The PDK used here is IHP SG13G2 with a modified .lib file: the timing, capacitance and power values were changed, while the .lef, .gds and wire RC files are unchanged. All results below are for the modified .lib, and differ from what the original PDK gives.

==> config.mk <==
export PLATFORM = ihp-sg13g2
export DESIGN_NAME = vga_sprite_bouncer
export DESIGN_NICKNAME = d
export VERILOG_FILES = /design/src/rtl/vga_sprite_bouncer.sv
export SDC_FILE = /design/constraint.sdc
export NUM_CORES = 1
export LEC_CHECK = 0
export BUFFER_PORTS_ARGS = -buffer_cell sg13g2_buf_2
export CORE_UTILIZATION = 52
export DETAILED_ROUTE_END_ITERATION = 7
export GPL_ROUTABILITY_DRIVEN = 0
export LIB_FILES = /design/modified/sg13g2_stdcell_typ_1p20V_25C.lib
export PLACE_DENSITY = 0.8
export SLEW_MARGIN = 20
export SYNTH_ARGS = -nofsm -noshare
export SYNTH_HDL_FRONTEND = slang
export SYNTH_SLANG_ARGS = --single-unit
==> constraint.sdc <==
create_clock -name pclk -period 3.27 [get_ports pclk]
set_input_delay 0.654 -clock pclk [delete_from_list [all_inputs] [get_ports pclk]]
set_output_delay 0.654 -clock pclk [all_outputs]
set_load 0.01 [all_outputs]
==> src/rtl/vga_sprite_bouncer.sv <==
// vga_sprite_bouncer
//   Bouncing-sprite engine for the 640x480 VGA path. Sits between
//   vga_timing and a combinational sprite ROM. Once every FRAME_DIV
//   frames it moves a rectangular sprite by STEP pixels per axis,
//   reflecting off all four screen edges with exact clamping. Position
//   only changes on frame_start, which arrives in vertical blanking, so
//   a frame is never drawn with a mixed position.
//
// Ports
//   pclk        pixel clock
//   rst         synchronous, active-high reset
//   h_cnt       current column from vga_timing
//   v_cnt       current line from vga_timing
//   valid       active-video flag from vga_timing
//   frame_start one-pclk pulse at start of vertical blanking
//   pause       1 = freeze motion (fcnt, position, direction held)
//   rom_data    ROM word for rom_addr, same cycle
//   rom_addr    sprite ROM address, 0 outside the sprite
//   vga_r/g/b   registered RGB444 pixel, 1-cycle latency from h/v_cnt
//   sprite_x    current sprite left column
//   sprite_y    current sprite top line
//   bounce      one-cycle pulse after an update that flipped a direction
module vga_sprite_bouncer #(
  parameter int unsigned H_RES     = 640,
  parameter int unsigned V_RES     = 480,
  parameter int unsigned SPR_W     = 64,
  parameter int unsigned SPR_H     = 64,
  parameter int unsigned ADDR_W    = 12,
  parameter int unsigned INIT_X    = 430,
  parameter int unsigned INIT_Y    = 50,
  parameter int unsigned STEP      = 1,
  parameter int unsigned FRAME_DIV = 1,
  parameter logic [11:0] BG_COLOR  = 12'h000,
  parameter bit          KEY_EN    = 1'b1,
  parameter logic [11:0] KEY_COLOR = 12'hF0F
) (
  input  logic              pclk,
  input  logic              rst,
  input  logic [9:0]        h_cnt,
  input  logic [9:0]        v_cnt,
  input  logic              valid,
  input  logic              frame_start,
  input  logic              pause,
  input  logic [11:0]       rom_data,
  output logic [ADDR_W-1:0] rom_addr,
  output logic [3:0]        vga_r,
  output logic [3:0]        vga_g,
  output logic [3:0]        vga_b,
  output logic [9:0]        sprite_x,
  output logic [9:0]        sprite_y,
  output logic              bounce
);

  localparam logic [10:0] XMAX   = 11'(H_RES - SPR_W);
  localparam logic [10:0] YMAX   = 11'(V_RES - SPR_H);
  localparam logic [10:0] STEP_W = 11'(STEP);
  localparam logic [10:0] SPR_WW = 11'(SPR_W);
  localparam logic [10:0] SPR_HW = 11'(SPR_H);
  localparam logic [7:0]  FDIV_M = 8'(FRAME_DIV - 1);

  typedef enum logic {
    DIR_POS,
    DIR_NEG
  } dir_t;

  typedef struct packed {
    logic [9:0] pos;
    dir_t       dir;
    logic       flip;
  } axis_t;

  dir_t        dir_x;
  dir_t        dir_y;
  logic [7:0]  fcnt;
  logic [7:0]  fcnt_nx;
  logic        update_tick;
  axis_t       ax;
  axis_t       ay;
  logic        in_area;
  logic [9:0]  off_x;
  logic [9:0]  off_y;
  logic [21:0] lin_addr;
  logic [11:0] pix_nx;

  // One axis of motion. The sum/difference is formed in 11 bits so a step
  // past either limit is detected instead of wrapping, then clamped.
  function automatic axis_t axis_step(input logic [9:0]  pos,
                                      input dir_t        dir,
                                      input logic [10:0] lim);
    axis_t       r;
    logic [10:0] pw;
    pw     = {1'b0, pos};
    r.pos  = pos;
    r.dir  = dir;
    r.flip = 1'b0;
    if (dir == DIR_POS) begin
      if (pw + STEP_W >= lim) begin
        r.pos  = lim[9:0];
        r.dir  = DIR_NEG;
        r.flip = 1'b1;
      end else begin
        r.pos = 10'(pw + STEP_W);
      end
    end else begin
      if (pw <= STEP_W) begin
        r.pos  = '0;
        r.dir  = DIR_POS;
        r.flip = 1'b1;
      end else begin
        r.pos = 10'(pw - STEP_W);
      end
    end
    return r;
  endfunction

  // Frame divider; pause wins over a coincident frame_start.
  always_comb begin
    fcnt_nx     = fcnt;
    update_tick = 1'b0;
    if (frame_start && !pause) begin
      if (fcnt == FDIV_M) begin
        fcnt_nx     = '0;
        update_tick = 1'b1;
      end else begin
        fcnt_nx = fcnt + 8'd1;
      end
    end
  end

  always_comb begin
    ax = axis_step(sprite_x, dir_x, XMAX);
    ay = axis_step(sprite_y, dir_y, YMAX);
  end

  // Sprite hit test and position-derived ROM address.
  always_comb begin
    in_area = ({1'b0, h_cnt} >= {1'b0, sprite_x}) &&
              ({1'b0, h_cnt} <  {1'b0, sprite_x} + SPR_WW) &&
              ({1'b0, v_cnt} >= {1'b0, sprite_y}) &&
              ({1'b0, v_cnt} <  {1'b0, sprite_y} + SPR_HW);
    off_x    = h_cnt - sprite_x;
    off_y    = v_cnt - sprite_y;
    lin_addr = 22'(off_y) * 22'(SPR_W) + 22'(off_x);
    rom_addr = in_area ? lin_addr[ADDR_W-1:0] : '0;
  end

  always_comb begin
    pix_nx = '0;
    if (valid) begin
      if (!in_area) begin
        pix_nx = BG_COLOR;
      end else if (KEY_EN && (rom_data == KEY_COLOR)) begin
        pix_nx = BG_COLOR;
      end else begin
        pix_nx = rom_data;
      end
    end
  end

  always_ff @(posedge pclk) begin
    if (rst) begin
      sprite_x <= 10'(INIT_X);
      sprite_y <= 10'(INIT_Y);
      dir_x    <= DIR_POS;
      dir_y    <= DIR_NEG;
      fcnt     <= '0;
      bounce   <= 1'b0;
      vga_r    <= '0;
      vga_g    <= '0;
      vga_b    <= '0;
    end else begin
      fcnt   <= fcnt_nx;
      bounce <= update_tick && (ax.flip || ay.flip);
      if (update_tick) begin
        sprite_x <= ax.pos;
        dir_x    <= ax.dir;
        sprite_y <= ay.pos;
        dir_y    <= ay.dir;
      end
      {vga_r, vga_g, vga_b} <= pix_nx;
    end
  end

endmodule

==> ihp-sg13g2_excerpts/config.mk <==
# From ihp-sg13g2/config.mk (excerpt)
# A value set with ?= is a default, which the design's own settings replace.
export DONT_USE_CELLS += \
sg13g2_lgcp_1 \
sg13g2_sighold \
sg13g2_slgcp_1 \
sg13g2_dfrbp_2
export MIN_ROUTING_LAYER    ?= Metal2
export MAX_ROUTING_LAYER    ?= Metal5
==> ihp-sg13g2_excerpts/tech.lef <==
# From ihp-sg13g2/lef/sg13g2_tech.lef (excerpt)
LAYER Metal1
  TYPE ROUTING ;
  DIRECTION HORIZONTAL ;
  PITCH 0.42 ;
  WIDTH 0.16 ;
END Metal1
LAYER Metal2
  TYPE ROUTING ;
  DIRECTION VERTICAL ;
  PITCH 0.48 ;
  WIDTH 0.20 ;
END Metal2
LAYER Metal3
  TYPE ROUTING ;
  DIRECTION HORIZONTAL ;
  PITCH 0.42 ;
  WIDTH 0.20 ;
END Metal3
LAYER Metal4
  TYPE ROUTING ;
  DIRECTION VERTICAL ;
  PITCH 0.48 ;
  WIDTH 0.20 ;
END Metal4
LAYER Metal5
  TYPE ROUTING ;
  DIRECTION HORIZONTAL ;
  PITCH 0.42 ;
  WIDTH 0.20 ;
END Metal5
# From ihp-sg13g2/lef/sg13g2_stdcell.lef (excerpt)
SITE CoreSite
  CLASS CORE ;
  SIZE 0.48 BY 3.78 ;
END CoreSite
==> ihp-sg13g2_excerpts/setRC.tcl <==
# From ihp-sg13g2/setRC.tcl (excerpt)
# Resistance in kohm and capacitance in pF, per um of wire. Final timing uses extracted values instead.
set_layer_rc -layer Metal2 -resistance 2.53519E-03 -capacitance 1.69121E-04
set_layer_rc -layer Metal3 -resistance 1.54329E-03 -capacitance 1.82832E-04
set_layer_rc -layer Metal4 -resistance 6.31424E-04 -capacitance 1.66454E-04
set_layer_rc -layer Metal5 -resistance 6.84051E-04 -capacitance 8.57431E-05
set_wire_rc -signal -resistance 2.07259E-03 -capacitance 1.73072E-04
set_wire_rc -clock -resistance 2.48603E-03 -capacitance 1.44812E-04
==> ihp-sg13g2_excerpts/modified/cells.lib <==
/* modified .lib: these are not the original PDK's values */
/* An excerpt, not the whole library; the values are the modified ones that the flow read. Cells:
   for some kinds of gate, the type with the most total area after synthesis of run 1. Some cells of
   the worst setup path after layout of run 1 are included. Delay tables are given for some arcs of
   that path, cut to the rows and columns near its slews and loads. Where several tables fit an
   arc's edges, the slowest sets its delay; tables that set no delay on this path are left out.
   Further tables are examples, with their first few index points only. Everything else is left out.
   */
/* /design/modified/sg13g2_stdcell_typ_1p20V_25C.lib (modified) */
library (sg13g2_stdcell_typ_1p20V_25C) {
  delay_model : table_lookup;
  capacitive_load_unit (1,pf);
  leakage_power_unit : "1pW";
  time_unit : "1ns";
  voltage_unit : "1V";
  nom_voltage : 1.2;
  power_lut_template (POWER_7x7ds1) {
    variable_1 : input_transition_time;
    variable_2 : total_output_net_capacitance;
  }
  lu_table_template (TIMING_DELAY_7x7ds1) {
    variable_1 : input_net_transition;
    variable_2 : total_output_net_capacitance;
  }
  power_lut_template (passive_POWER_7x1ds1) {
    variable_1 : input_transition_time;
  }
  cell (sg13g2_a21oi_1) {
    area : 9.072;
    cell_leakage_power : 179.729;
    pin (Y) {
      direction : "output";
      function : "!((A1*A2)+B1)";
      internal_power () {
        related_pin : "B1";
        rise_power (POWER_7x7ds1) {
          index_1 ("0.0186, 0.0966");
          index_2 ("0.001, 0.0234, 0.039");
          values ( \
            "0.00194021, 0.00232732, 0.00229161", \
            "0.00188878, 0.00211201, 0.00215356" \
          );
        }
      }
    }
    pin (A1) {
      direction : "input";
      capacitance : 0.00421949;
    }
    pin (A2) {
      direction : "input";
      capacitance : 0.00426929;
    }
    pin (B1) {
      direction : "input";
      capacitance : 0.00402961;
    }
  }
  cell (sg13g2_a221oi_1) {
    area : 14.5152;
    pin (Y) {
      direction : "output";
      function : "!((A1*A2)+(B1*B2)+C1)";
      timing () {
        related_pin : "B1";
        timing_sense : negative_unate;
        timing_type : combinational;
        when : "(A1 * !A2 * B2 * !C1)";
        cell_rise (TIMING_DELAY_7x7ds1) {
          index_1 ("0.0186, 0.0966");
          index_2 ("0.001, 0.0234");
          values ( \
            "0.129792, 0.402876", \
            "0.166063, 0.443292" \
          );
        }
      }
    }
    pin (A1) {
      direction : "input";
      capacitance : 0.00415317;
    }
    pin (A2) {
      direction : "input";
      capacitance : 0.00420346;
    }
    pin (B1) {
      direction : "input";
      capacitance : 0.00409434;
    }
    pin (B2) {
      direction : "input";
      capacitance : 0.00422883;
    }
    pin (C1) {
      direction : "input";
      capacitance : 0.00399826;
    }
  }
  cell (sg13g2_and2_1) {
    area : 9.072;
    pin (X) {
      direction : "output";
      function : "(A*B)";
      timing () {
        related_pin : "A";
        timing_sense : positive_unate;
        timing_type : combinational;
        cell_fall (TIMING_DELAY_7x7ds1) {
          index_1 ("0.0186, 0.0966");
          index_2 ("0.001, 0.0234");
          values ( \
            "0.0580719, 0.115667", \
            "0.0926356, 0.151666" \
          );
        }
      }
    }
    pin (A) {
      direction : "input";
      capacitance : 0.00251713;
    }
    pin (B) {
      direction : "input";
      capacitance : 0.00251076;
    }
  }
  cell (sg13g2_and3_1) {
    area : 12.7008;
    cell_leakage_power : 300.657;
    pin (X) {
      direction : "output";
      function : "(A*B*C)";
    }
    pin (A) {
      direction : "input";
      capacitance : 0.00251036;
    }
    pin (B) {
      direction : "input";
      capacitance : 0.00248927;
    }
    pin (C) {
      direction : "input";
      capacitance : 0.00249726;
    }
  }
  cell (sg13g2_buf_1) {
    area : 7.2576;
    cell_leakage_power : 212.912;
    pin (X) {
      direction : "output";
      function : "A";
      timing () {
        related_pin : "A";
        timing_sense : positive_unate;
        timing_type : combinational;
        cell_fall (TIMING_DELAY_7x7ds1) {
          index_1 ("0.0966, 0.174");
          index_2 ("0.001, 0.0234, 0.039");
          values ( \
            "0.0974487, 0.162035, 0.201877", \
            "0.12018, 0.186349, 0.226315" \
          );
        }
      }
    }
    pin (A) {
      direction : "input";
      capacitance : 0.00255763;
    }
  }
  cell (sg13g2_dfrbpq_1) {
    area : 48.9888;
    cell_leakage_power : 515.621;
    pin (Q) {
      direction : "output";
      function : "IQ";
      timing () {
        related_pin : "CLK";
        timing_sense : non_unate;
        timing_type : rising_edge;
        cell_rise (TIMING_DELAY_7x7ds1) {
          index_1 ("0.0186, 0.0966, 0.174");
          index_2 ("0.001, 0.0234");
          values ( \
            "0.165691, 0.234849", \
            "0.205516, 0.275284", \
            "0.232725, 0.302365" \
          );
        }
      }
    }
    pin (CLK) {
      direction : "input";
      capacitance : 0.00293586;
      internal_power () {
        rise_power (passive_POWER_7x1ds1) {
          index_1 ("0.0186, 0.0966, 0.174");
          values ( \
            "0.0150236, 0.0144983, 0.0145342" \
          );
        }
      }
    }
    pin (D) {
      direction : "input";
      capacitance : 0.0015048;
    }
    pin (RESET_B) {
      direction : "input";
      capacitance : 0.00539186;
    }
    ff (IQ,IQN) {
      clear : "RESET_B'";
      clocked_on : "CLK";
      next_state : "D";
    }
  }
  cell (sg13g2_inv_1) {
    area : 5.4432;
    cell_leakage_power : 86.3144;
    pin (Y) {
      direction : "output";
      function : "!(A)";
      timing () {
        related_pin : "A";
        timing_sense : negative_unate;
        timing_type : combinational;
        cell_rise (TIMING_DELAY_7x7ds1) {
          index_1 ("0.0186, 0.0966");
          index_2 ("0.001, 0.0234");
          values ( \
            "0.0180969, 0.0747093", \
            "0.0350534, 0.112094" \
          );
        }
      }
    }
    pin (A) {
      direction : "input";
      capacitance : 0.00367034;
    }
  }
  cell (sg13g2_mux2_1) {
    area : 18.144;
    cell_leakage_power : 502.532;
    pin (X) {
      direction : "output";
      function : "(!S*A0)+(S*A1)";
      timing () {
        related_pin : "A0";
        timing_sense : positive_unate;
        timing_type : combinational;
        cell_rise (TIMING_DELAY_7x7ds1) {
          index_1 ("0.0186, 0.0966, 0.174");
          index_2 ("0.001, 0.0234");
          values ( \
            "0.0660981, 0.125182", \
            "0.0958103, 0.155173", \
            "0.116029, 0.176139" \
          );
        }
      }
    }
    pin (A0) {
      direction : "input";
      capacitance : 0.00297519;
    }
    pin (A1) {
      direction : "input";
      capacitance : 0.00308653;
    }
    pin (S) {
      direction : "input";
      capacitance : 0.00540383;
    }
  }
  cell (sg13g2_nand2_1) {
    area : 7.2576;
    cell_leakage_power : 105.619;
    pin (Y) {
      direction : "output";
      function : "!(A*B)";
    }
    pin (A) {
      direction : "input";
      capacitance : 0.00343426;
    }
    pin (B) {
      direction : "input";
      capacitance : 0.00354396;
    }
  }
  cell (sg13g2_nand3b_1) {
    area : 12.7008;
    pin (Y) {
      direction : "output";
      function : "!(!A_N*B*C)";
      timing () {
        related_pin : "B";
        timing_sense : negative_unate;
        timing_type : combinational;
        cell_fall (TIMING_DELAY_7x7ds1) {
          index_1 ("0.0186, 0.0966");
          index_2 ("0.001, 0.0234");
          values ( \
            "0.0506083, 0.173178", \
            "0.0729251, 0.203345" \
          );
        }
      }
    }
    pin (A_N) {
      direction : "input";
      capacitance : 0.00264485;
    }
    pin (B) {
      direction : "input";
      capacitance : 0.00353798;
    }
    pin (C) {
      direction : "input";
      capacitance : 0.00355791;
    }
  }
  cell (sg13g2_nor2_1) {
    area : 7.2576;
    cell_leakage_power : 130.19;
    pin (Y) {
      direction : "output";
      function : "!(A+B)";
      timing () {
        related_pin : "A";
        timing_sense : negative_unate;
        timing_type : combinational;
        cell_rise (TIMING_DELAY_7x7ds1) {
          index_1 ("0.0186, 0.0966");
          index_2 ("0.001, 0.0234");
          values ( \
            "0.0348168, 0.143521", \
            "0.0544568, 0.169353" \
          );
        }
      }
      internal_power () {
        related_pin : "B";
        rise_power (POWER_7x7ds1) {
          index_1 ("0.0186, 0.0966, 0.174");
          index_2 ("0.001, 0.0234, 0.039");
          values ( \
            "0.00281261, 0.00333868, 0.00334184", \
            "0.00270757, 0.00301975, 0.00306447", \
            "0.0029016, 0.0029919, 0.00301587" \
          );
        }
      }
    }
    pin (A) {
      direction : "input";
      capacitance : 0.00294946;
    }
    pin (B) {
      direction : "input";
      capacitance : 0.00283149;
    }
  }
  cell (sg13g2_o21ai_1) {
    area : 9.072;
    cell_leakage_power : 151.968;
    pin (Y) {
      direction : "output";
      function : "!((A1+A2)*B1)";
      timing () {
        related_pin : "A2";
        timing_sense : negative_unate;
        timing_type : combinational;
        cell_fall (TIMING_DELAY_7x7ds1) {
          index_1 ("0.0186, 0.0966, 0.174");
          index_2 ("0.001, 0.0234");
          values ( \
            "0.0318511, 0.108275", \
            "0.0506781, 0.13668", \
            "0.0609698, 0.160098" \
          );
        }
      }
    }
    pin (A1) {
      direction : "input";
      capacitance : 0.00370871;
    }
    pin (A2) {
      direction : "input";
      capacitance : 0.00367466;
    }
    pin (B1) {
      direction : "input";
      capacitance : 0.00353059;
    }
  }
  cell (sg13g2_or3_1) {
    area : 12.7008;
    cell_leakage_power : 235.311;
    pin (X) {
      direction : "output";
      function : "(A+B+C)";
    }
    pin (A) {
      direction : "input";
      capacitance : 0.00290554;
    }
    pin (B) {
      direction : "input";
      capacitance : 0.00283095;
    }
    pin (C) {
      direction : "input";
      capacitance : 0.00269145;
    }
  }
  cell (sg13g2_or4_1) {
    area : 14.5152;
    pin (X) {
      direction : "output";
      function : "(A+B+C+D)";
      timing () {
        related_pin : "B";
        timing_sense : positive_unate;
        timing_type : combinational;
        cell_fall (TIMING_DELAY_7x7ds1) {
          index_1 ("0.0186, 0.0966");
          index_2 ("0.001, 0.0234");
          values ( \
            "0.242975, 0.359466", \
            "0.27852, 0.395221" \
          );
        }
      }
    }
    pin (A) {
      direction : "input";
      capacitance : 0.00289839;
    }
    pin (B) {
      direction : "input";
      capacitance : 0.00279681;
    }
    pin (C) {
      direction : "input";
      capacitance : 0.00276012;
    }
    pin (D) {
      direction : "input";
      capacitance : 0.00266816;
    }
  }
  cell (sg13g2_tiehi) {
    area : 7.2576;
    cell_leakage_power : 98.7124;
    pin (L_HI) {
      direction : "output";
      function : "1";
    }
  }
  cell (sg13g2_xnor2_1) {
    area : 14.5152;
    cell_leakage_power : 307.732;
    pin (Y) {
      direction : "output";
      function : "!(A^B)";
      timing () {
        related_pin : "A";
        timing_sense : non_unate;
        timing_type : combinational;
        cell_rise (TIMING_DELAY_7x7ds1) {
          index_1 ("0.0186, 0.0966");
          index_2 ("0.001, 0.0234, 0.039");
          values ( \
            "0.0592917, 0.203192, 0.301218", \
            "0.0893122, 0.238255, 0.336678" \
          );
        }
      }
    }
    pin (A) {
      direction : "input";
      capacitance : 0.00742076;
    }
    pin (B) {
      direction : "input";
      capacitance : 0.00671657;
    }
  }
}
Results with the modified .lib:
# --- Cells and area after synthesis of run 1, for the excerpt's cell types ---
synth_cell_usage:
  columns: ["cell", "count", "area_um2"]
  rows:
  - ["dfrbpq_1", 43, 2106.5]
  - ["nor2_1", 68, 493.5]
  - ["a21oi_1", 53, 480.8]
  - ["xnor2_1", 30, 435.5]
  - ["o21ai_1", 46, 417.3]
  - ["nand2_1", 42, 304.8]
  - ["buf_1", 31, 225.0]
  - ["and3_1", 15, 190.5]
  - ["inv_1", 24, 130.6]
  - ["a221oi_1", 7, 101.6]
  - ["and2_1", 8, 72.6]
  - ["nand3b_1", 5, 63.5]
  - ["or3_1", 5, 63.5]
  - ["mux2_1", 2, 36.3]
  - ["or4_1", 1, 14.5]
  - ["tiehi", 1, 7.3]
  - ["other types (19)", 147, 1612.4]
  - ["all cells", 528, 6756.3]

# --- Cell delays on the worst setup path of the routed design of run 1 ---
# With extracted wires. A load is pins plus wire; the timer also models wire resistance, so a delay can differ from the table's value at that load.
layout_path_start:
  kind: "input to output"
  input_arrival_ns: 0.6540
layout_arcs:
  columns: ["cell", "arc", "edges", "wire_delay_in_ns", "input_slew_ns", "load_cap_pF", "arc_delay_ns", "t_out_ns"]
  rows:
  - ["buf_16", "A -> X", "rise -> rise", 0.0004, 0.0008, 0.0134, 0.0568, 0.7112]
  - ["nand2b_1", "B -> Y", "rise -> fall", 0.0001, 0.0189, 0.0092, 0.0653, 0.7766]
  - ["a21oi_2", "A1 -> Y", "fall -> rise", 0.0001, 0.0596, 0.0284, 0.1894, 0.9661]
  - ["a21oi_2", "A1 -> Y", "rise -> fall", 0.0004, 0.1889, 0.0069, 0.1363, 1.1029]
  - ["or4_1", "B -> X", "fall -> fall", 0.0000, 0.0910, 0.0197, 0.3732, 1.4761]
  - ["buf_1", "A -> X", "fall -> fall", 0.0003, 0.1326, 0.0047, 0.1187, 1.5951]
  - ["nand3_1", "B -> Y", "fall -> rise", 0.0000, 0.0320, 0.0096, 0.0537, 1.6488]
  - ["nand3b_1", "B -> Y", "rise -> fall", 0.0001, 0.0671, 0.0049, 0.0864, 1.7353]
  - ["a221oi_1", "B1 -> Y", "fall -> rise", 0.0000, 0.0766, 0.0098, 0.2651, 2.0005]
  - ["buf_2", "A -> X", "rise -> rise", 0.0001, 0.2516, 0.0098, 0.1706, 2.1711]
  - ["o21ai_1", "A2 -> Y", "rise -> fall", 0.0001, 0.0464, 0.0124, 0.0793, 2.2506]
  - ["a21oi_2", "A1 -> Y", "fall -> rise", 0.0001, 0.0933, 0.0105, 0.1305, 2.3811]
  - ["o21ai_1", "A2 -> Y", "rise -> fall", 0.0001, 0.1084, 0.0061, 0.0723, 2.4535]
  - ["and2_1", "A -> X", "fall -> fall", 0.0001, 0.0525, 0.0047, 0.0827, 2.5363]
  - ["buf_2", "A -> X", "fall -> fall", 0.0000, 0.0272, 0.0135, 0.0932, 2.6296]
layout_path_end:
  t_arrival_ns: 2.6298
  required_ns: 2.6160
  setup_slack_ns: -0.0138

Results with the modified .lib:
==> results.tsv, run 1 <==
metric	value	unit
tns	-0.03427	ns
fin_nets	721	
synth_cells	528	
clk_pin_slew	0.05	ns
arrival	2.63	ns
dr_wl_metal3	6.324	mm
die_h	149.0	µm
taps	0	
cts_buffers	9	
port_buffers	81	
synth.area.mux_share	0.8325	%
die_w	149.0	µm
relSlewSlack	78.06	%
dieArea	22200	µm²
grt_antenna_before_repair	0	
synthSimpleGateAreaFrac	32.20	%
rsz0062_at_grt	true	
power.density	178.8	nW/µm²
synthDistinctLibCells	35	
avgSynthCellArea	12.80	µm²
grt_max_degree	9	
status	finished with violations	
clock-sinks	43	
synth.cell_area	6757	µm²
clk_latency	0.28	ns
groute.usage.overall	9.081	%
yosys_register_bits	43	
finalCritPeriodShare	100.4	%
drt-pass1-iter-count	5	
hp-class	flop to flop	
grt_pass1_vias	3844	
coreArea	12420	µm²
final_layout_size_suffix_gt1_share	17.18	%
cp-start-kind	input pin	
peakVddDrop	2667	µV
final.min_clock_period	3.284	ns
diodes	0	
grt_pass1_wl	23.49	mm
drv_fanout	0	
violations	negative setup slack	
start_util	54.41	%
overflow	0	
synth-warning-count	1	
ant_nets	0	
synth_flop_cell	dfrbpq_1	
vias	4062	
drt-metal2-wl	7.817	mm
route.metal4.wl	816	µm
clk_path_buf_depth	2	
post-route-drc-count	0	
ctsHtreeMaxLevel	3	
postCtsHoldBufs	0	
rows	29	
tightest_slew	0.5501	ns
endpoint_kind	output port	
pin_count	82	
skew	0.007376	ns
synth.yosys.seq_area_share	31.18	%
synth_compound_area_share	18.98	%
cts_tree	built	
hpwl	11.96	mm
slew_violations	0	
required	2.62	ns
syn2layout_area_growth	21.40	%
viasPerCell	5.913	
worst_slack	-0.01378	ns
instances_no_fill	687	
synth_comb_area_leader	simple AND/OR/NAND/NOR gates	
power_leakage	0.4891	µW
cp_max_fo	4	
hold_viol_final	0	
drt-total-wl	14.96	mm
clock.fmax	0.3045	GHz
synth_xor_area_share	8.808	%
root_buffer	buf_4	
worst-setup-path-type	input pin to output port	
fillers	693	
dp.cells	663	
drt_iter0_markers	317	
setup_viol	3	
wl_per_cell	21.77	µm
drv_cap	0	
logic make-up (layout without fill, tap and decap cells):
group | Yosys count | in the layout
AND/OR/NAND/NOR | 244 | 244
AO/OA/AOI/OAI | 130 | 130
buffers and inverters | 66 | 183
flip-flops | 43 | 43
XOR/XNOR | 41 | 41
multiplexers | 3 | 3
other | 1 | 43
placed cells by master, fill, tap and decap left out, types with 7 or more instances in the layout:
cell type	synthesis	routed
nand4_1	8	8
nor2_1	68	66
tiehi	1	43
dfrbpq_1	43	43
nand2_1	42	42
buf_1	31	58
nor3_1	21	21
a221oi_1	7	7
o21ai_1	46	46
and2_1	8	8
and3_1	15	15
xnor2_1	30	30
nor2b_1	14	14
inv_1	24	24
buf_4	5	10
nand2b_1	22	22
a22oi_1	15	15
a21oi_1	53	47
xor2_1	11	11
nand3_1	16	16
buf_2	4	87
a21oi_2	3	9
nor4_1	9	8
synthesized netlist by cell type (all sizes together), types with 2 or more instances:
library cell | count | area (µm²)
a21o | 6 | 76.20
a21oi | 56 | 524.4
a221oi | 7 | 101.6
a22oi | 15 | 162.7
and2 | 8 | 72.58
and3 | 15 | 190.5
and4 | 2 | 29.03
buf | 42 | 402.8
dfrbpq | 43 | 2107
inv | 24 | 130.6
mux2 | 3 | 56.25
nand2 | 42 | 304.8
nand2b | 22 | 199.6
nand3 | 16 | 145.2
nand3b | 5 | 63.50
nand4 | 8 | 87.09
nor2 | 68 | 493.5
nor2b | 17 | 165.1
nor3 | 21 | 190.5
nor4 | 10 | 119.8
o21ai | 46 | 417.3
or2 | 4 | 36.29
or3 | 5 | 63.50
xnor2 | 30 | 435.5
xor2 | 11 | 159.7
routing by layer:
layer	global-route usage, %	up-vias	part of all wire [%]
Metal5	0	-	0
Metal4	0.3945	0	5.5
Metal3	13.48	151	42
Metal2	23.65	1803	52
Metal1	-	2108	-
state kept, by name (all words and copies together), names as in the netlist:
register,flops
dir_x,1
sprite_x,10
vga_g,4
vga_b,4
vga_r,4
sprite_y,10
fcnt,8
dir_y,1
bounce,1
stage by stage:
step                      setup WS (ns)  hold slack [ns]  power (µW)  utilization [%]  cell area, µm²
after floorplan                 0.04569           0.3308        1146                -            7062
after global placement        -0.009035           0.3597        1195            62.86            7806
after detailed placement       -0.07824           0.3536        1205            62.86            7806
after CTS                      0.002236           0.3754        1463            64.74            8040
after global routing            -0.1523           0.3973        1522            66.06            8203
final                          -0.01378           0.3712        1467            66.06            8203
worst max-delay path, cell delays in order:
cell      delay (ns)
buf_16          0.06
nand2b_1        0.07
a21oi_2         0.19
a21oi_2         0.14
or4_1           0.37
buf_1           0.12
nand3_1         0.05
nand3b_1        0.09
a221oi_1        0.27
buf_2           0.17
o21ai_1         0.08
a21oi_2         0.13
o21ai_1         0.07
and2_1          0.08
buf_2           0.09
layout make-up:
cell class | count | area [µm²] | area share, %
Timing Repair Buffer | 145 | 1317 | 16.06
Multi-Input combinational cell | 418 | 4160 | 50.72
Clock buffer | 14 | 176.0 | 2.146
Inverter | 24 | 130.6 | 1.593
Sequential cell | 43 | 2107 | 25.68
Tie cell | 43 | 312.1 | 3.804
power by group:
| part | total, µW | switching, µW | internal (µW) |
|---|---|---|---|
| sequential | 966 | 8.53 | 958 |
| combinational | 241 | 140 | 101 |
| clock | 259 | 136 | 122 |
| total | 1470 | 285 | 1180 |
worst paths after layout:
| kind | start | to | slack [ns] | cells past startpoint |
|---|---|---|---|---|
| worst max register to register | sprite_y[1] | vga_g[2] | 0.92 | 12 |
| worst min-delay path | fcnt[7] | fcnt[7] | 0.37 | 2 |
| worst max-delay path | h_cnt[1] | rom_addr[11] | -0.01 | 15 |
| worst min register to register | fcnt[7] | fcnt[7] | 0.37 | 2 |
what timing repair did:
action                     in CTS  in global routing
setup buffers                   3                  8
gates resized for setup         5                 11
pin swaps                      12                 21
setup endpoints to repair      11                 12
gates cloned                    0                  0
Note: power is estimated with default switching activity, not from simulation.
==> run 2, diff against run 1 <==
- RECOVER_POWER: unset -> 100
Results with the modified .lib:
==> run 2 against run 1 <==
Against the previous run:
- the flow still finishes with violations (negative setup slack)
- cell area down 0.77%
- utilization shrank 0.51 points
- die area unchanged
- final cell count unchanged
- total power hardly changed
- first-iteration DRC count rose by 8.5%
- fmax is 0.29% lower
- clock power hardly changed
- count of clock-buffer cells in the layout is the same
==> results.tsv, run 2 (synthesis gave the netlist of run 1 again) <==
metric	value	unit
comb_power_share	16.3	%
die_h	149.0	µm
grt_pass1_wl	23.49	mm
taps	0	
hold_viol_final	0	
postCtsHoldBufs	0	
slew_violations	0	
rows	29	
worst_slack	-0.02338	ns
fin_nets	721	
tns	-0.05037	ns
clk_path_buf_depth	2	
drv_cap	0	
finalPower	1466	µW
start_util	54.41	%
arrival	2.64	ns
setup_viol	6	
worst-setup-path-type	input pin to output port	
power_leakage	0.4858	µW
syn2layout_area_growth	20.46	%
hp-class	flop to flop	
largestRegisters	sprite_x x10, sprite_y x10, fcnt x8	
relSlewSlack	77.64	%
skew	0.01111	ns
rsz0062_at_grt	true	
groute.usage.overall	9.081	%
preCtsSetupSlack	-0.07824	ns
grt_pass1_vias	3844	
peakVddDrop	2896	µV
min_path_cells	2	
final_common_cell	buf_1	
hpwl	11.96	mm
ctsHtreeMaxLevel	3	
clock.fmax	0.3036	GHz
tightest_slew	0.5608	ns
diodes	0	
post-route-drc-count	0	
drt-total-wl	14.97	mm
violations	negative setup slack	
cts_tree	built	
rr_worst_depth	12	
drt_iter0_markers	344	
clk_pin_slew	0.05	ns
viasPerCell	5.891	
port_buffers	81	
status	finished with violations	
endpoint_kind	output port	
wl_per_cell	21.79	µm
clkPwrFrac	17.8	%
power.internal	1180	µW
grt_antenna_before_repair	0	
ant_nets	0	
power_frac_seq	65.9	%
final_cell_mix	buf_1 (93), nor2_1 (66), buf_2 (52)	
finalCritPeriodShare	100.7	%
vias	4047	
drv_fanout	0	
die_w	149.0	µm
drt-pass1-iter-count	4	
final.min_clock_period	3.293	ns
cp_max_fo	4	
cts_buffers	9	
clock-sinks	43	
grt_max_degree	9	
overflow	0	
final_layout_size_suffix_gt1_share	12.08	%
p_sw_share	19.52	%
p_sw	286.2	µW
dieArea	22200	µm²
coreArea	12420	µm²
pin_count	82	
required	2.62	ns
power.density	180.2	nW/µm²
clk_latency	0.28	ns
cp-start-kind	input pin	
root_buffer	buf_4	
## run 2: changes by cell type in the layout (fill, tap and decap cells not counted)
| cell | change |
|---|---|
| buf_1 | +35 |
| buf_2 | -35 |
## run 2: per-stage QoR
step           area, µm²  utilization, %  instances  hold WS, ns
2_1_floorplan       7062               -        570       0.3308
3_3_place_gp        7806           62.86        663       0.3597
3_5_place_dp        7806           62.86        663       0.3536
4_1_cts             8040           64.74        680       0.3754
5_1_grt             8139           65.55        687       0.3973
6_report            8139           65.55        687       0.3713
## run 2: power groups by stage
stage | combinational, µW | sequential (µW) | clock, µW
after floorplan | 166 | 979 | 0
after global placement | 214 | 981 | 0
after detailed placement | 224 | 981 | 0
after CTS | 228 | 965 | 269
after global routing | 263 | 965 | 293
final | 240 | 966 | 261
## run 2: worst max-delay path, stage by stage
cell	delay, ns
buf_16	0.06
nand2b_1	0.07
a21oi_2	0.19
a21oi_2	0.14
or4_1	0.37
buf_2	0.14
nand4_1	0.05
nand4_1	0.15
xnor2_1	0.16
a22oi_1	0.19
a21oi_2	0.16
o21ai_1	0.10
and2_1	0.11
buf_2	0.09
## run 2: final cells by class
type	instances	area, µm²
clock buffer	14	176.0
inverter	24	130.6
fill	717	4278
multi-input combinational	418	4160
timing repair buffer	145	1254
sequential	43	2107
tie	43	312.1
## run 2: worst paths after layout
kind              slack (ns)      endpoint   startpoint
setup / recovery       -0.02  rom_addr[11]     h_cnt[1]
hold / removal          0.37       fcnt[7]      fcnt[7]
setup reg to reg        0.90      vga_g[2]  sprite_y[1]
hold reg to reg         0.37       fcnt[7]      fcnt[7]
## run 2: repair_timing
item                                    CTS  global route
setup buffers                             3             8
endpoints found under the setup margin   11            12
pin swaps                                12            21
gates resized for setup                   5            11
## run 2: metal layers
layer	share of wire (%)	vias up	GRT usage [%]	wire length (µm)
Metal1	-	2109	-	-
Metal3	42	157	13.48	6301
Metal5	0	-	0	0
Metal2	52	1781	23.65	7841
Metal4	5.5	0	0.3945	825
==> run 3, diff against run 2 <==
- BUFFER_PORTS_ARGS: -buffer_cell sg13g2_buf_2 -> unset
- CORE_UTILIZATION: 52 -> 59
- DONT_BUFFER_PORTS: unset -> 1
Results with the modified .lib:
==> run 3 against run 2 <==
Against the previous run:
- the run now ends clean
- critical path type unchanged
- critical path depth shrank 1
- fmax grew 3.4%
- final cell count shrank 15%
- combinational power shrank 21%
- largest power group unchanged
==> results.tsv, run 3 (synthesis gave the netlist of run 1 again) <==
metric	value	unit
relSlewSlack	79.50	%
drv_cap	0	
vias	3636	
diodes	0	
final.min_clock_period	3.184	ns
cp-start-kind	input pin	
peakVddDrop	1861	µV
final_layout_size_suffix_gt1_share	5.660	%
globalRoutemetal4Util	0.09229	%
ctsHtreeMaxLevel	3	
status	complete, no violations	
clk_pin_slew	0.06	ns
drt-pass1-iter-count	4	
root_buffer	buf_4	
drt_iter0_markers	316	
final_common_cell	nor2_1	
viasPerCell	6.237	
power.density	197.3	nW/µm²
grt_max_degree	30	
cp_max_fo	5	
busiest_layer	Metal2	
endpoint_kind	output port	
hp-class	flop to flop	
start_util	62.13	%
die_w	142.0	µm
grt_pass1_vias	3438	
skew	0.005685	ns
fin_nets	617	
dieArea	20170	µm²
finalCritPeriodShare	97.38	%
port_buffers	0	
worst-setup-path-type	input pin to output port	
clk_latency	0.27	ns
clock.fmax	0.3141	GHz
grt_antenna_before_repair	0	
overflow	0	
taps	0	
drt-total-wl	13.50	mm
clk_path_buf_depth	2	
rsz0062_at_grt	true	
grt_pass1_wl	21.41	mm
tightest_slew	0.5139	ns
arrival	2.53	ns
cts_tree	built	
setup_viol	0	
syn2layout_area_growth	6.096	%
groute.usage.overall	9.166	%
use_metal3	14.60	%
wl_per_cell	23.15	µm
rows	27	
power_leakage	0.4106	µW
fin_util	65.92	%
drv_fanout	0	
finalPower	1414	µW
pin_count	82	
hpwl	10.74	mm
post-route-drc-count	0	
slew_violations	0	
hold_viol_final	0	
final_cell_mix	nor2_1 (68), a21oi_1 (50), o21ai_1 (46)	
largestRegisters	sprite_x x10, sprite_y x10, fcnt x8	
ant_nets	0	
die_h	142.0	µm
coreArea	10880	µm²
clock-sinks	43	
required	2.62	ns
grt.metal2_usage	22.89	%
cts_buffers	9	
-- run 3: path summary, 6_finish.rpt --
check	startpoint	to	slack [ns]	cells after the start
worst max-delay path	h_cnt[1]	rom_addr[11]	0.09	13
worst min-delay path	fcnt[7]	fcnt[7]	0.36	2
worst max register to register	sprite_y[0]	vga_g[3]	0.93	11
worst min register to register	fcnt[7]	fcnt[7]	0.36	2
-- run 3: through the flow --
stage	area (µm²)	TNS (ns)	hold slack [ns]	std cells	setup slack [ns]
after global routing	7169	-0.1316	0.3976	583	-0.04272
final	7169	0	0.3644	583	0.08582
after global placement	6922	0	0.3470	564	0.06232
after floorplan	7062	0	0.3308	570	0.04569
after CTS	7120	0	0.3668	580	0.01757
after detailed placement	6922	-0.1304	0.3430	564	-0.04955
-- run 3: area by class of cell --
class | instances | area, µm²
flip-flops and latches | 43 | 2108
fillers | 595 | 3707
tie cells | 43 | 312.1
clock buffers | 14 | 176.0
multi-input cells | 418 | 4128
repair buffers | 41 | 312.1
inverters | 24 | 132.5
-- run 3: per-layer routing --
metal,wire [µm],vias to the layer above
Metal2,6653,1602
Metal3,6087,131
Metal5,39,-
Metal1,-,1899
Metal4,716,4
-- run 3: what timing repair did --
| action | CTS | global route |
|---|---|---|
| hold buffers | 0 | 0 |
| pin swaps | 1 | 11 |
| setup buffers | 2 | 3 |
| endpoints found under the setup margin | 6 | 10 |
| resized for setup | 0 | 8 |
-- run 3: power breakdown --
group	switching, µW	internal [µW]
combinational	113	75.7
sequential	9.56	958
clock	135	122
total	258	1160
-- run 3: critical path: stages --
cell      delay (ns)
nand2b_1        0.06
a21oi_2         0.21
a21oi_2         0.13
nor4_2          0.14
buf_2           0.15
mux2_2          0.15
a221oi_1        0.20
a221oi_1        0.15
buf_2           0.15
o21ai_1         0.14
a21oi_2         0.15
o21ai_1         0.10
and2_2          0.14
